## src/rtl/sha256_block_assembler_if.sv

```systemverilog
// ---------------------------------------------------------------------------
// sha256_block_assembler_if
// Stream bundle around the SHA-256 block assembler.
//   in_*  : 64-bit read-data beats from the memory engine (valid/ready)
//   blk_* : 512-bit message blocks towards the hash core (valid/ready)
// Modports:
//   master : the assembler side (accepts beats, produces blocks)
//   slave  : the environment side (memory engine + hash core)
// ---------------------------------------------------------------------------
interface sha256_block_assembler_if;
    logic         in_valid;
    logic         in_ready;
    logic [63:0]  in_data;
    logic         blk_valid;
    logic         blk_ready;
    logic [511:0] blk_data;
    logic         blk_last;

    modport master (
        input  in_valid, in_data, blk_ready,
        output in_ready, blk_valid, blk_data, blk_last
    );

    modport slave (
        output in_valid, in_data, blk_ready,
        input  in_ready, blk_valid, blk_data, blk_last
    );
endinterface

```

## src/rtl/sha256_block_assembler.sv

```systemverilog
// ---------------------------------------------------------------------------
// sha256_block_assembler
// Packs 64-bit little-address-first read beats into 512-bit SHA-256 message
// blocks (big-endian byte order), then appends 0x80, zero fill and the 64-bit
// message bit-length. Blocks leave one at a time over a valid/ready port.
// Ports:
//   i_clk     clock
//   i_reset   synchronous reset, active-high
//   i_go      single-cycle start pulse (honoured only when idle)
//   i_length  message length in bytes, must be a multiple of 8
//   o_busy    high while a message is in progress
//   o_done    one-cycle pulse after the final block handshake
//   o_err     sticky misaligned-length flag, cleared by the next accepted go
//   bus       beat input / block output streams (master modport)
// ---------------------------------------------------------------------------
module sha256_block_assembler #(
    parameter int IN_WIDTH  = 64,
    parameter int BLK_WIDTH = 512
) (
    input  logic        i_clk,
    input  logic        i_reset,
    input  logic        i_go,
    input  logic [31:0] i_length,
    output logic        o_busy,
    output logic        o_done,
    output logic        o_err,
    sha256_block_assembler_if.master bus
);

    localparam int BEATS = BLK_WIDTH / IN_WIDTH;   // beat slots per block
    localparam int BYTES = IN_WIDTH / 8;           // bytes per beat

    typedef enum logic [2:0] {
        S_IDLE,
        S_MSG,
        S_PAD,
        S_ZERO,
        S_LEN,
        S_OUT
    } state_t;

    state_t                 r_state, w_state_next;
    state_t                 r_pend,  w_pend_next;   // where to resume after OUT
    logic [31:0]            r_len;                  // message length in bytes
    logic [28:0]            r_n;                    // message beats still to come
    logic [2:0]             r_p;                    // next beat slot in the block
    logic [BLK_WIDTH-1:0]   r_buf;
    logic                   r_last;
    logic                   r_err;
    logic                   r_done;

    logic                   w_go_ok;
    logic                   w_beat_acc;
    logic                   w_blk_hs;
    logic                   w_p_last;
    logic                   w_p_six;
    logic                   w_n_last;
    logic                   w_wr;
    logic [IN_WIDTH-1:0]    w_wr_data;
    logic [IN_WIDTH-1:0]    w_beat_be;

    assign w_go_ok    = i_go && (i_length[2:0] == 3'd0);
    assign w_beat_acc = (r_state == S_MSG) && bus.in_valid;
    assign w_blk_hs   = (r_state == S_OUT) && bus.blk_ready;
    assign w_p_last   = (r_p == 3'(BEATS - 1));
    assign w_p_six    = (r_p == 3'(BEATS - 2));
    assign w_n_last   = (r_n == 29'd1);

    // Byte 0 of the beat is the lowest address, so it lands in the most
    // significant byte of the slot (SHA-256 words are big-endian).
    always_comb begin
        w_beat_be = '0;
        for (int j = 0; j < BYTES; j++) begin
            w_beat_be[IN_WIDTH-1-8*j -: 8] = bus.in_data[8*j +: 8];
        end
    end

    // ---------------------------------------------------------------- FSM
    // NOTE: every signal driven here gets a default first so no path can
    // leave it unassigned and infer a latch.
    always_comb begin
        w_state_next = r_state;
        w_pend_next  = r_pend;
        w_wr         = 1'b0;
        w_wr_data    = '0;
        case (r_state)
            S_IDLE: begin
                if (w_go_ok) begin
                    w_state_next = (i_length == 32'd0) ? S_PAD : S_MSG;
                end
            end
            S_MSG: begin
                if (w_beat_acc) begin
                    w_wr      = 1'b1;
                    w_wr_data = w_beat_be;
                    if (w_p_last) begin
                        w_state_next = S_OUT;
                        w_pend_next  = w_n_last ? S_PAD : S_MSG;
                    end else if (w_n_last) begin
                        w_state_next = S_PAD;
                    end
                end
            end
            S_PAD: begin
                w_wr      = 1'b1;
                w_wr_data = {8'h80, {(IN_WIDTH-8){1'b0}}};
                if (w_p_last) begin
                    // No room for the length: flush and start a zero block.
                    w_state_next = S_OUT;
                    w_pend_next  = S_ZERO;
                end else if (w_p_six) begin
                    w_state_next = S_LEN;
                end else begin
                    w_state_next = S_ZERO;
                end
            end
            S_ZERO: begin
                w_wr      = 1'b1;
                w_wr_data = '0;
                if (w_p_six) begin
                    w_state_next = S_LEN;
                end
            end
            S_LEN: begin
                w_wr      = 1'b1;
                w_wr_data = {29'd0, r_len, 3'd0};
                w_state_next = S_OUT;
            end
            S_OUT: begin
                if (w_blk_hs) begin
                    w_state_next = r_last ? S_IDLE : r_pend;
                end
            end
            default: w_state_next = S_IDLE;
        endcase
    end

    // NOTE: sequential state uses non-blocking assignments so every flop
    // samples pre-edge values regardless of statement order.
    always_ff @(posedge i_clk) begin
        if (i_reset) begin
            r_state <= S_IDLE;
            r_pend  <= S_MSG;
        end else begin
            r_state <= w_state_next;
            r_pend  <= w_pend_next;
        end
    end

    // ----------------------------------------------------------- datapath
    // NOTE: the block buffer is reset because blk_data must read zero out of
    // reset and an aborted partial block must not leak into the next message.
    always_ff @(posedge i_clk) begin
        if (i_reset) begin
            r_buf  <= '0;
            r_p    <= '0;
            r_n    <= '0;
            r_len  <= '0;
            r_last <= 1'b0;
            r_err  <= 1'b0;
            r_done <= 1'b0;
        end else begin
            r_done <= 1'b0;
            case (r_state)
                S_IDLE: begin
                    if (i_go) begin
                        if (w_go_ok) begin
                            r_len <= i_length;
                            r_n   <= i_length[31:3];
                            r_p   <= '0;
                            r_err <= 1'b0;
                        end else begin
                            r_err <= 1'b1;
                        end
                    end
                end
                S_OUT: begin
                    if (w_blk_hs) begin
                        r_p   <= '0;
                        r_buf <= '0;
                        if (r_last) begin
                            r_done <= 1'b1;
                            r_last <= 1'b0;
                        end
                    end
                end
                default: begin
                    if (w_wr) begin
                        r_buf[(BEATS-1-int'(r_p))*IN_WIDTH +: IN_WIDTH] <= w_wr_data;
                        r_p <= r_p + 3'd1;
                        if (r_state == S_MSG) begin
                            r_n <= r_n - 29'd1;
                        end
                        if (r_state == S_LEN) begin
                            r_last <= 1'b1;
                        end
                    end
                end
            endcase
        end
    end

    // ------------------------------------------------------------ outputs
    assign bus.in_ready  = (r_state == S_MSG);
    assign bus.blk_valid = (r_state == S_OUT);
    assign bus.blk_data  = r_buf;
    assign bus.blk_last  = r_last;
    assign o_busy        = (r_state != S_IDLE);
    assign o_done        = r_done;
    assign o_err         = r_err;

endmodule

```

## src/flat_wrapper.sv

```systemverilog
// flat-port wrapper written by rule: the top's interface ports become plain ports
module sha256_block_assembler_flat 
#(
    parameter int IN_WIDTH  = 64,
    parameter int BLK_WIDTH = 512
)
  (i_clk, i_reset, i_go, i_length, o_busy, o_done, o_err, bus_in_valid, bus_in_data, bus_blk_ready, bus_in_ready, bus_blk_valid, bus_blk_data, bus_blk_last);
  sha256_block_assembler_if bus_i ();
  input  logic i_clk;
  input  logic i_reset;
  input  logic i_go;
  input  logic [31:0] i_length;
  output logic o_busy;
  output logic o_done;
  output logic o_err;
  input wire logic [$bits(bus_i.in_valid)-1:0] bus_in_valid;
  input wire logic [$bits(bus_i.in_data)-1:0] bus_in_data;
  input wire logic [$bits(bus_i.blk_ready)-1:0] bus_blk_ready;
  output wire logic [$bits(bus_i.in_ready)-1:0] bus_in_ready;
  output wire logic [$bits(bus_i.blk_valid)-1:0] bus_blk_valid;
  output wire logic [$bits(bus_i.blk_data)-1:0] bus_blk_data;
  output wire logic [$bits(bus_i.blk_last)-1:0] bus_blk_last;
  assign bus_i.in_valid = bus_in_valid;
  assign bus_i.in_data = bus_in_data;
  assign bus_i.blk_ready = bus_blk_ready;
  assign bus_in_ready = bus_i.in_ready;
  assign bus_blk_valid = bus_i.blk_valid;
  assign bus_blk_data = bus_i.blk_data;
  assign bus_blk_last = bus_i.blk_last;
  sha256_block_assembler #(.IN_WIDTH(IN_WIDTH), .BLK_WIDTH(BLK_WIDTH)) u_core (.i_clk(i_clk), .i_reset(i_reset), .i_go(i_go), .i_length(i_length), .o_busy(o_busy), .o_done(o_done), .o_err(o_err), .bus(bus_i));
endmodule
```

## config.mk

```make
export PLATFORM = asap7
export DESIGN_NAME = sha256_block_assembler_flat
export DESIGN_NICKNAME = d
export VERILOG_FILES = /design/src/rtl/sha256_block_assembler_if.sv /design/src/rtl/sha256_block_assembler.sv /design/src/flat_wrapper.sv
export SDC_FILE = /design/constraint.sdc
export NUM_CORES = 1
export LEC_CHECK = 0
export BUFFER_PORTS_ARGS = -buffer_cell BUFx2_ASAP7_75t_R
export CORE_UTILIZATION = 30
export CORNER = WC
export CTS_CLUSTER_SIZE = 28
export DETAILED_ROUTE_END_ITERATION = 16
export SLEW_MARGIN = 20
export SYNTH_ARGS = -nofsm -noshare
export SYNTH_HDL_FRONTEND = slang
export SYNTH_SLANG_ARGS = --single-unit
```

## constraint.sdc

```tcl
# times in ps, capacitances in fF
create_clock -name i_clk -period 690 [get_ports i_clk]
set_input_delay 34.5 -clock i_clk [delete_from_list [all_inputs] [get_ports i_clk]]
set_output_delay 34.5 -clock i_clk [all_outputs]
set_load 0.5 [all_outputs]
```

Word level (Yosys, flattened, before mapping)

Cells that the tools add are included.

Register bits after elaboration: 585

$add $sub $neg: 4
Equal/unequal tests: 16
Shift-type cells: 2
Muxes and demuxes: 40
Bitwise logic cells: 3
Reductions and logical operators: 23

Operators with widths:

| kind                      | number |
|---|---|
| $mux 512                  | 2 |
| $pmux 512 s2              | 1 |
| $bwmux 512                | 1 |
| $shift 64x33->512 const A | 1 |
| $shiftx 64x33->512        | 1 |
| $pmux 64 s3               | 1 |
| $mux 29                   | 4 |
| $mux 64                   | 1 |
| $pmux 29 s2               | 1 |
| $mux 3                    | 16 |
| $neg 32->33               | 1 |
| $logic_not 32->1          | 1 |
| $eq 29x1->1 const B       | 1 |
| $sub 29x1->29 const B     | 1 |
| $pmux 3 s6                | 1 |
| $eq 3x3->1 const B        | 4 |
| $ne 2x1->1 const B        | 6 |
| $pmux 3 s2                | 2 |
| $reduce_and 4->1          | 3 |
| $reduce_and 5->1          | 2 |
| $reduce_bool 2->1         | 5 |
| $eq 3x2->1 const B        | 2 |
| $logic_not 3->1           | 2 |
| $mux 1                    | 6 |
| 13 further kinds          | 22 |

Logic depth before layout (Yosys ltp)

Gate-level depths: netlist (run 1).

Word-level depth: 8
Depth in mapped cells: 10
Mapped depth without buffers: 6

Least setup slack after synthesis (run 1)

Ideal clock, no wire load.

Path type: register -> register
Start point: register u_core.r_state[2]
End point: register u_core.r_buf[404], in the netlist u_core.bus.blk_data[404]
Arrival: 405.6 ps
Path slack: 256.1 ps
Stages on the path, launching flop included: 9
Buffers on the path: 3
Period minus slack after synthesis: 433.9 ps
Path through: DFFHQNx1 INVx2 AND3x1 BUFx6f AO21x2 BUFx3 BUFx2 AND4x1 OA21x2

Word-level cells in the longest chain between the ends: 8

RTL lines:

| item                          | RTL line                                                   | RTL |
|---|---|---|
| start, declared               | sha256_block_assembler.sv:42                               | `state_t r_state, w_state_next;` |
| start signal, assigned        | sha256_block_assembler.sv:145                              | `r_state <= w_state_next;` |
| $eq 3x1->1                    | sha256_block_assembler.sv:63, sha256_block_assembler.sv:86 |  |
| $logic_and 1x1->1             | sha256_block_assembler.sv:63                               | `assign w_beat_acc = (r_state == S_MSG) && bus.in_valid;` |
| $mux 64                       | sha256_block_assembler.sv:93                               | `if (w_beat_acc) begin` |
| $pmux 64 s3                   | sha256_block_assembler.sv:86                               | `case (r_state)` |
| $shiftx 64x33->512            | sha256_block_assembler.sv:189                              | `r_buf[(BEATS-1-int'(r_p))*IN_WIDTH +: IN_WIDTH] <= w_wr_data;` |
| $bwmux 512                    | sha256_block_assembler.sv:189                              |  |
| $mux 512                      | sha256_block_assembler.sv:188                              | `if (w_wr) begin` |
| $pmux 512 s2                  | sha256_block_assembler.sv:164                              | `case (r_state)` |
| end signal, assigned by index | sha256_block_assembler.sv:189                              |  |
| end, declared                 | sha256_block_assembler.sv:47                               | `logic [BLK_WIDTH-1:0] r_buf;` |

Several ways; a longest one is shown, not always the timed one. The select of a mux whose other input is x is not followed.
A chain may end at the register's enable or synchronous reset.

Worst setup path in the final report (run 1)

Start point: register u_core.r_state[1]
End point: output bus_blk_valid

Word-level cells in the longest chain between the ends: 1

RTL lines:

| item          | RTL line                      | RTL |
|---|---|---|
| $eq 3x3->1    | sha256_block_assembler.sv:205 | `assign bus.blk_valid = (r_state == S_OUT);` |
| end, declared | flat_wrapper.sv:20            | `output wire logic [$bits(bus_i.blk_valid)-1:0] bus_blk_valid;` |

No other way between the ends.

==> results of run 1 <==
[cell usage after synthesis, types with 2 or more instances]
| cell type | number | share of area, % |
|---|---|---|
| DFFHQNx1 | 584 | 39 |
| INVx1 | 576 | 5.8 |
| AOI21x1 | 377 | 10 |
| AO21x1 | 365 | 7.3 |
| OR3x1 | 353 | 7.1 |
| BUFx2 | 291 | 4.9 |
| OA211x2 | 189 | 5.1 |
| OA21x2 | 177 | 4.1 |
| AND3x1 | 131 | 2.6 |
| AND4x1 | 95 | 2.2 |
| NAND2x1 | 76 | 1.5 |
| BUFx3 | 69 | 1.4 |
| AND2x2 | 62 | 1.2 |
| AO32x1 | 47 | 1.3 |
| AOI22x1 | 33 | 1.1 |
| AO221x1 | 32 | 1.1 |
| OR2x2 | 22 | 0.44 |
| BUFx6f | 21 | 0.70 |
| BUFx12f | 18 | 1.1 |
| OAI21x1 | 13 | 0.35 |
| OR4x1 | 9 | 0.21 |
| AND5x1 | 7 | 0.19 |
| AO22x1 | 7 | 0.21 |
| AOI221x1 | 4 | 0.19 |
| INVx2 | 3 | 0.040 |
| NOR2x1 | 3 | 0.060 |
| AOI211x1 | 2 | 0.080 |
| INVx4 | 2 | 0.040 |
| OR5x1 | 2 | 0.054 |
[registers in the layout (all words and copies together), names as in the netlist]
| name | cells |
|---|---|
| u_core.r_pend | 2 |
| u_core.bus.blk_last | 1 |
| u_core.r_state | 3 |
| u_core.r_n | 29 |
| u_core.r_len | 32 |
| u_core.bus.blk_data | 512 |
| u_core.r_p | 3 |
| u_core.o_err | 1 |
| u_core.o_done | 1 |
[placed cells by master (no fill, tap or decap), types with 13 or more instances in the layout]
cell,instances
AO32x1,47
AND4x1,95
AOI22x1,33
AND2x2,62
DFFHQNx1,582
OA211x2,189
OA21x2,177
BUFx5,20
AO221x1,32
OR3x1,353
AO21x1,362
AOI21x1,377
OR2x2,22
BUFx3,16
BUFx16f,39
AND3x1,131
INVx1,575
NAND2x1,76
BUFx6f,19
OAI21x1,13
BUFx2,813
[how the worst min path moves through the flow]
stage / from / end / cells past startpoint
finish: i_length[15] / u_core.r_n[12] / 5
global route: i_length[11] / u_core.r_n[8] / 5
CTS: i_reset / u_core.r_n[27] / 5
detailed placement: i_length[14] / u_core.r_len[14] / 2
global placement: i_length[9] / u_core.r_len[9] / 2
floorplan: i_length[14] / u_core.r_len[14] / 1
[cell type report]
cell class	instances	area share, %
flip-flops and latches	584	34.29
clock buffers	54	3.070
well taps	351	2.060
repair buffers	877	13.77
clock inverters	11	0.4754
multi-input cells	2017	41.19
inverters	581	5.150
[cells by family after synthesis]
kind of cell / count (synthesis) / synth area share [%]
compound gates: 1252 / 31.13
flops: 584 / 39.09
buf+inv: 982 / 13.96
simple gates: 765 / 15.82
[metal layers]
| layer | vias up | track usage (%) | part of all wire, % |
|---|---|---|---|
| M1 | 13199 | - | - |
| M2 | 20311 | 25.98 | 36 |
| M3 | 2800 | 22.90 | 48 |
| M4 | 450 | 4.765 | 13 |
| M5 | 2 | 2.144 | 3.1 |
| M6 | 0 | 0 | 0 |
| M7 | - | 0 | 0 |
[where the power goes]
part           internal (mW)  switching (mW)
clock                  0.377           0.317
combinational          0.112           0.282
sequential             0.805         0.00910
total                   1.29           0.609
[worst max-delay path, delay by kind of cell (launching register included)]
family | cells | cell delay, ps
flops | 1 | 140
buf+inv | 4 | 218
simple gates | 1 | 89
[per-stage QoR]
stage / power (mW) / instances / hold WS, ps / utilization, %
2_1_floorplan: 1.173 / 3583 / 45.95 / -
3_3_place_gp: 1.215 / 4234 / 81.18 / 32.26
3_5_place_dp: 1.215 / 4238 / 81.30 / 32.31
4_1_cts: 1.898 / 4460 / 0.2663 / 34.33
5_1_grt: 1.951 / 4475 / 0.1779 / 34.52
6_report: 1.910 / 4475 / 14.44 / 34.52
==> impl_metrics.tcl, run 1 <==
set metrics [dict create \
    grt_pass1_vias 31310 \
    placed_cell_area_um2 464.9 \
    die_y_um 40.11 \
    final_area_um2 496.8 \
    cp-startpoint "u_core.r_state[1]" \
    max_freq_mhz 1577 \
    dr.pass1.iters 4 \
    async_flop_share_pct 0 \
    path_cells "INVx4 -> OR3x2 -> INVx4 -> BUFx2 -> BUFx2" \
    reg2reg_depth 7 \
    pre_cts_ws_ps 119.0 \
    m3_length_um 7733 \
    fillers 6912 \
    drt.antenna.violating_nets 0 \
    critPathMaxFanout 33 \
    crit_required_ps 656 \
    ys.flop_type "DFFHQNx1" \
    cts_buffers 38 \
    numPortBuffers 618 \
    critPathCaptureType "output pin" \
    status "finished, final reports clean" \
    rr_endpoint "u_core.bus.blk_data[407]" \
    skew_ps 16.84 \
    cts_root_buf "BUFx8" \
    power_density_mw_per_mm2 3844 \
    synth_area_um2 435.7 \
    crit_arrival_ps 600 \
    slowest_delay_ps 140 \
    routed_via_density 8.215 \
    clk_pin_slew_worst_paths_ps 24 \
    maxCapViolCount 0 \
    synthCells 3583 \
    multi_input_area_um2 204.6 \
    hold_class "input pin to register" \
    clkSinkCount 584 \
    rr_startpoint "u_core.r_state[1]" \
    dieArea_mm2 0.001609 \
    drive_gt1_share_pct 34.21 \
    drt-wirelength-per-cell_um 3.611 \
    num_antenna_cells 0 \
    grt-ovfl-total 0 \
    drv_slew 0 \
    ys_seq_area_share_pct 39.09 \
    totalWireLength_um 16160 \
    vias 36762 \
    worstMarginPinSlew_ps 245.9 \
    cts_tree "built" \
    ff_latch_area_um2 170.3 \
    clk_latency_ps 145 \
    endpoint "bus_blk_valid" \
    clockBufferDepth 3 \
    grt_max_degree 110 \
    detailed_place_hpwl_um 11500 \
    nets 4200 \
    area_growth_pct 14.03 \
    grt_first_pass_wirelength_um 22040 \
    vdd_drop_max_v 0.002609 \
    p_leak_nw 7326 \
    ys_ff_latch 584 \
    ys_warn_count 1 \
    start_util_pct 30.28 \
    criticalPathCategory "register to output pin" \
    place.gp.congestion 0.5791 \
    fin_tns_setup_ps 0 \
    wirelength_m2_um 5825 \
    slew_headroom_pct 23.16 \
    die_x_um 40.11 \
    synth_fp_nets 3684 \
    finalCritPeriodShare_pct 91.88 \
    core_area_mm2 0.001439 \
    hold_buffers 157 \
    ys_types 42 \
    synth_area_per_cell_um2 0.1216 \
    htree_levels 2 \
    rsz0062_at_grt "false" \
    rrSetupSlack_ps 84 \
    worstSetupStartpointType "register" \
    drc 0 \
    post-cts-setup-buffer-count 0 \
    finalWorstSetupSlack_ps 56.00 \
    slowest_stage "DFFHQNx1" \
    grt_usage_pct 11.43 \
    drt_iter0_drc 1091 \
    hold_viol 0 \
    wl_m4_um 2107 \
    cts_resized 0 \
    setup_viol 0 \
    io_pins 619 \
    fin_crit_ps 634.0 \
    rows 140 \
]
Note: power is estimated with default switching activity, not from simulation.
==> run 2, diff against run 1 <==
Clock period 690 ps to 540 ps, I/O delays scaled along.
==> impl_metrics.tcl, run 2 (synthesis gave the netlist of run 1 again) <==
set metrics [dict create \
    drv_slew 0 \
    slew_headroom_pct 18.44 \
    grt_usage_pct 11.54 \
    rows 140 \
    finalCritPeriodShare_pct 98.19 \
    final_common_cell "BUFx2" \
    grt-ovfl-total 0 \
    hold_class "input pin to register" \
    clk_pin_slew_worst_paths_ps 23 \
    totalWireLength_um 16330 \
    critPathMaxFanout 43 \
    placed_cells 4281 \
    criticalPathCategory "register to register" \
    rr_startpoint "u_core.r_state[0]" \
    rsz0062_at_grt "false" \
    worstHoldStart "i_length[18]" \
    grt_first_pass_wirelength_um 22230 \
    swShare_pct 32.18 \
    htree_levels 2 \
    reg2reg_depth 6 \
    worstSetupStartpointType "register" \
    slowest_delay_ps 106 \
    finalWorstSetupSlack_ps 9.753 \
    p_leak_nw 7455 \
    cts_buffers 38 \
    vias 37417 \
    num_antenna_cells 0 \
    p_seq_share_pct 43.7 \
    skew_ps 15.02 \
    p_sw_mw 0.7672 \
    finalNonFillerCells 4527 \
    io_pins 619 \
    pre_cts_ws_ps 8.019 \
    worst_hold_slack_ps 14.94 \
    final_area_um2 500.1 \
    finish.utilization_pct 34.75 \
    clockBufferDepth 3 \
    path_cells "BUFx10 -> AND3x1 -> BUFx5 -> AOI22x1 -> OR3x1 -> AOI21x1" \
    power.total_mw 2.384 \
    die_y_um 40.11 \
    detailed_place_hpwl_um 11830 \
    drt.antenna.violating_nets 0 \
    drt_iter0_drc 951 \
    drt-wirelength-per-cell_um 3.608 \
    core_area_mm2 0.001439 \
    dr.pass1.iters 4 \
    worstMarginPinSlew_ps 261.0 \
    vdd_drop_max_v 0.002747 \
    crit_required_ps 646 \
    numPortBuffers 618 \
    drc 0 \
    die_x_um 40.11 \
    hold_viol 0 \
    final_cell_mix "BUFx2, DFFHQNx1, INVx1, AOI21x1, AO21x1" \
    path_buf_inv 2 \
    status "finished, final reports clean" \
    area_growth_pct 14.78 \
    drive_gt1_share_pct 35.08 \
    grt_max_degree 76 \
    dieArea_mm2 0.001609 \
    path_delay_family "buffers and inverters" \
    fin_tns_setup_ps 0 \
    combPwrFrac_pct 22.2 \
    internal-power_mw 1.609 \
    pwr-share-clk_pct 34.2 \
    max_freq_mhz 1886 \
    place.gp.congestion 0.5921 \
    power_density_mw_per_mm2 4767 \
    maxCapViolCount 0 \
    start_util_pct 30.28 \
    cts_tree "built" \
    nets 4251 \
    setup_viol 0 \
    cts_root_buf "BUFx8" \
    rrSetupSlack_ps 10 \
    placed_cell_area_um2 470.1 \
    clk_latency_ps 141 \
    fin_crit_ps 530.2 \
    rr_endpoint "u_core.bus.blk_data[280]" \
    largest_reg_flops 512 \
    grt_pass1_vias 31732 \
    crit_arrival_ps 637 \
    clkSinkCount 584 \
    min_to "u_core.r_n[15]" \
    critPathCaptureType "register" \
    hold_depth 5 \
    slowest_stage "DFFHQNx2" \
    routed_via_density 8.265 \
]
==> run 2: cell count changes in the layout (fill, tap and decap cells not counted), moves of 2 or more <==
| cell | before | now |
|---|---|---|
| CKINVDCx11 | 2 | 0 |
| BUFx6f | 19 | 44 |
| BUFx5 | 20 | 16 |
| BUFx24 | 4 | 1 |
| DFFHQNx2 | 1 | 3 |
| INVx5 | 2 | 4 |
| BUFx2 | 813 | 832 |
| BUFx10 | 11 | 7 |
| DFFHQNx1 | 582 | 580 |
| BUFx3 | 16 | 30 |
| BUFx4f | 3 | 7 |
==> run 2: worst reg2reg max path, stage by stage (launching register included) <==
cell and delay (ps):
DFFHQNx2 106, BUFx10 59, AND3x1 72, BUFx5 81, AOI22x1 90, OR3x1 72, AOI21x1 18
==> run 2: worst max path at each step <==
stage                            startpoint                  endpoint  slack, ps  depth (start not counted)
after floorplan           u_core.r_state[2]  u_core.bus.blk_data[404]        106                          8
after global placement    u_core.r_state[1]   u_core.bus.blk_data[88]          9                          6
after detailed placement  u_core.r_state[1]   u_core.bus.blk_data[92]          8                          6
after CTS                 u_core.r_state[0]  u_core.bus.blk_data[147]          3                          7
after global routing      u_core.r_state[0]  u_core.bus.blk_data[156]        0.3                          6
final                     u_core.r_state[0]  u_core.bus.blk_data[280]         10                          6
==> run 2: power groups by stage <==
stage,registers [mW],logic (mW),clock network (mW)
after floorplan,1.07,0.425,0
after global placement,1.08,0.500,0
after detailed placement,1.08,0.500,0
after CTS,1.04,0.517,0.815
after global routing,1.04,0.547,0.847
final,1.04,0.528,0.814
==> run 2: per-layer routing <==
layer	track usage [%]	wire, um	up-vias
M6	0	5	0
M4	4.249	2060	493
M1	-	-	13302
M3	23.10	7753	2910
M7	0	0	-
M2	26.53	5940	20704
M5	2.481	572	8
==> run 2: layout make-up <==
cell class | instances | area, um^2
clock buffer | 55 | 13.87
timing repair buffer | 928 | 74.11
sequential | 584 | 170.4
inverter | 581 | 25.59
tap | 351 | 10.24
multi-input combinational | 2017 | 204.6
clock inverter | 11 | 1.283
fill | 6956 | 939.0
==> run 2: what timing repair did <==
item,CTS,global route
pin swaps,1,1
hold endpoints to repair,440,8
setup endpoints to repair,10,108
hold buffers,164,3
gates resized for setup,4,4
setup buffers,4,4
==> run 3, diff against run 2 <==
Settings changed: CORE_UTILIZATION 30 to 23.
==> impl_metrics.tcl, run 3 (synthesis gave the netlist of run 1 again) <==
set metrics [dict create \
    wl_m4_um 2103 \
    status "finished, final reports clean" \
    totalWireLength_um 17460 \
    setup_viol 0 \
    finish.utilization_pct 26.82 \
    routed_via_density 8.288 \
    core_area_mm2 0.001878 \
    critPathCaptureType "register" \
    die_x_um 45.52 \
    fin_crit_ps 531.4 \
    hold_class "input pin to register" \
    worstSetupStartpointType "register" \
    final_cell_mix "BUFx2, DFFHQNx1, INVx1, AOI21x1, AO21x1" \
    rr_startpoint "u_core.r_state[1]" \
    grt_pass1_vias 32003 \
    worstMarginPinSlew_ps 226.5 \
    hold_depth 4 \
    rr_endpoint "u_core.bus.blk_data[131]" \
    critPathMaxFanout 34 \
    grt_usage_pct 9.604 \
    num_antenna_cells 0 \
    cts_root_buf "BUFx16f" \
    skew_ps 10.55 \
    largest_reg_flops 512 \
    rows 160 \
    finalCritPeriodShare_pct 98.41 \
    slew_headroom_pct 29.22 \
    cts_tree "built" \
    io_pins 619 \
    finalNonFillerCells 4505 \
    dieArea_mm2 0.002072 \
    fillers 8401 \
    grt_first_pass_wirelength_um 23310 \
    drt-wirelength-per-cell_um 3.876 \
    max_freq_mhz 1882 \
    ff_latch_area_um2 170.3 \
    rrSetupSlack_ps 9 \
    grt-ovfl-total 0 \
    drt.antenna.violating_nets 0 \
    clkSinkCount 584 \
    worstHoldStart "bus_in_data[48]" \
    pre_cts_ws_ps 21.31 \
    die_y_um 45.52 \
    p_leak_nw 7537 \
    numPortBuffers 618 \
    multi_input_area_um2 204.6 \
    grt_max_degree 66 \
    cts_buffers 39 \
    drive_gt1_share_pct 33.92 \
    wirelength_m2_um 6033 \
    vias 37338 \
    clk_pin_slew_worst_paths_ps 23 \
    criticalPathCategory "register to register" \
    place.gp.congestion 0.6268 \
    area_growth_pct 15.59 \
    drt_iter0_drc 983 \
    finalWorstSetupSlack_ps 8.595 \
    placed_cells 4355 \
    rsz0062_at_grt "false" \
    final_common_cell "BUFx2" \
    dr.pass1.iters 5 \
    crit_required_ps 627 \
    worst_hold_slack_ps 13.08 \
    reg2reg_depth 6 \
    clk_latency_ps 118 \
    clockBufferDepth 3 \
    m3_length_um 8489 \
    cp-startpoint "u_core.r_state[1]" \
    hold_viol 0 \
    min_to "u_core.bus.blk_data[264]" \
    crit_arrival_ps 619 \
    vdd_drop_max_v 0.003169 \
    htree_levels 2 \
    maxCapViolCount 0 \
    nets 4176 \
    power_density_mw_per_mm2 5318 \
    drc 0 \
    fin_tns_setup_ps 0 \
    detailed_place_hpwl_um 13070 \
    start_util_pct 23.20 \
    drv_slew 0 \
]
run 3: changes by cell type in the layout (fill, tap and decap cells not counted), moves of 3 or more:
cell / delta
BUFx2: -78
BUFx24: +38
BUFx16f: -30
BUFx5: +7
BUFx8: -5
CKINVDCx8: +4
INVx3: -3
run 3: worst max path at each step:
stage | cells past startpoint | to | slack (ps)
after floorplan | 8 | u_core.bus.blk_data[404] | 106
after global placement | 6 | u_core.bus.blk_data[432] | 25
after detailed placement | 6 | u_core.bus.blk_data[303] | 21
after CTS | 5 | bus_blk_valid | 6
after global routing | 5 | bus_blk_valid | 2
final | 6 | u_core.bus.blk_data[131] | 9
run 3: cell type report:
type                            instances  share of cell area, %
Clock buffer                           58                  4.108
Clock inverter                         12                 0.5616
Inverter                              581                  5.081
Multi-Input combinational cell       2017                  40.63
Sequential cell                       584                  33.82
Tap cell                              401                  2.322
Timing Repair Buffer                  852                  13.47
run 3: repair_timing:
| action | CTS | global route |
|---|---|---|
| setup buffers | 0 | 0 |
| setup endpoints to repair | 1 | 5 |
| gates resized for setup | 2 | 3 |
| hold buffers | 77 | 0 |
| endpoints found under the hold margin | 90 | 0 |
| pin swaps | 0 | 1 |
run 3: metal layers:
layer  global-route usage, %  share of wire, %
M4                     3.975                12
M3                     19.93                49
M2                     20.26                35
M6                   0.05334              0.21
M7                    0.1870              0.23
M5                     2.434               4.3
run 3: through the flow:
step	power (mW)	area, um^2
3_3_place_gp	1.587	473.0
4_1_cts	2.675	502.6
5_1_grt	2.732	503.6
3_5_place_dp	1.589	473.5
6_report	2.678	503.6
2_1_floorplan	1.498	435.7
run 3: power by group:
group,switching (mW),total (mW),internal [mW]
Sequential,0.00983,1.04,1.03
Combinational,0.371,0.531,0.155
Clock,0.418,1.11,0.688
Total,0.799,2.68,1.87
run 3: critical path, stage by stage (launching register included):
cell and delay, ps:
DFFHQNx1 121, BUFx2 59, AND3x1 56, BUFx6f 71, AOI22x1 86, OR3x1 68, AOI21x1 19
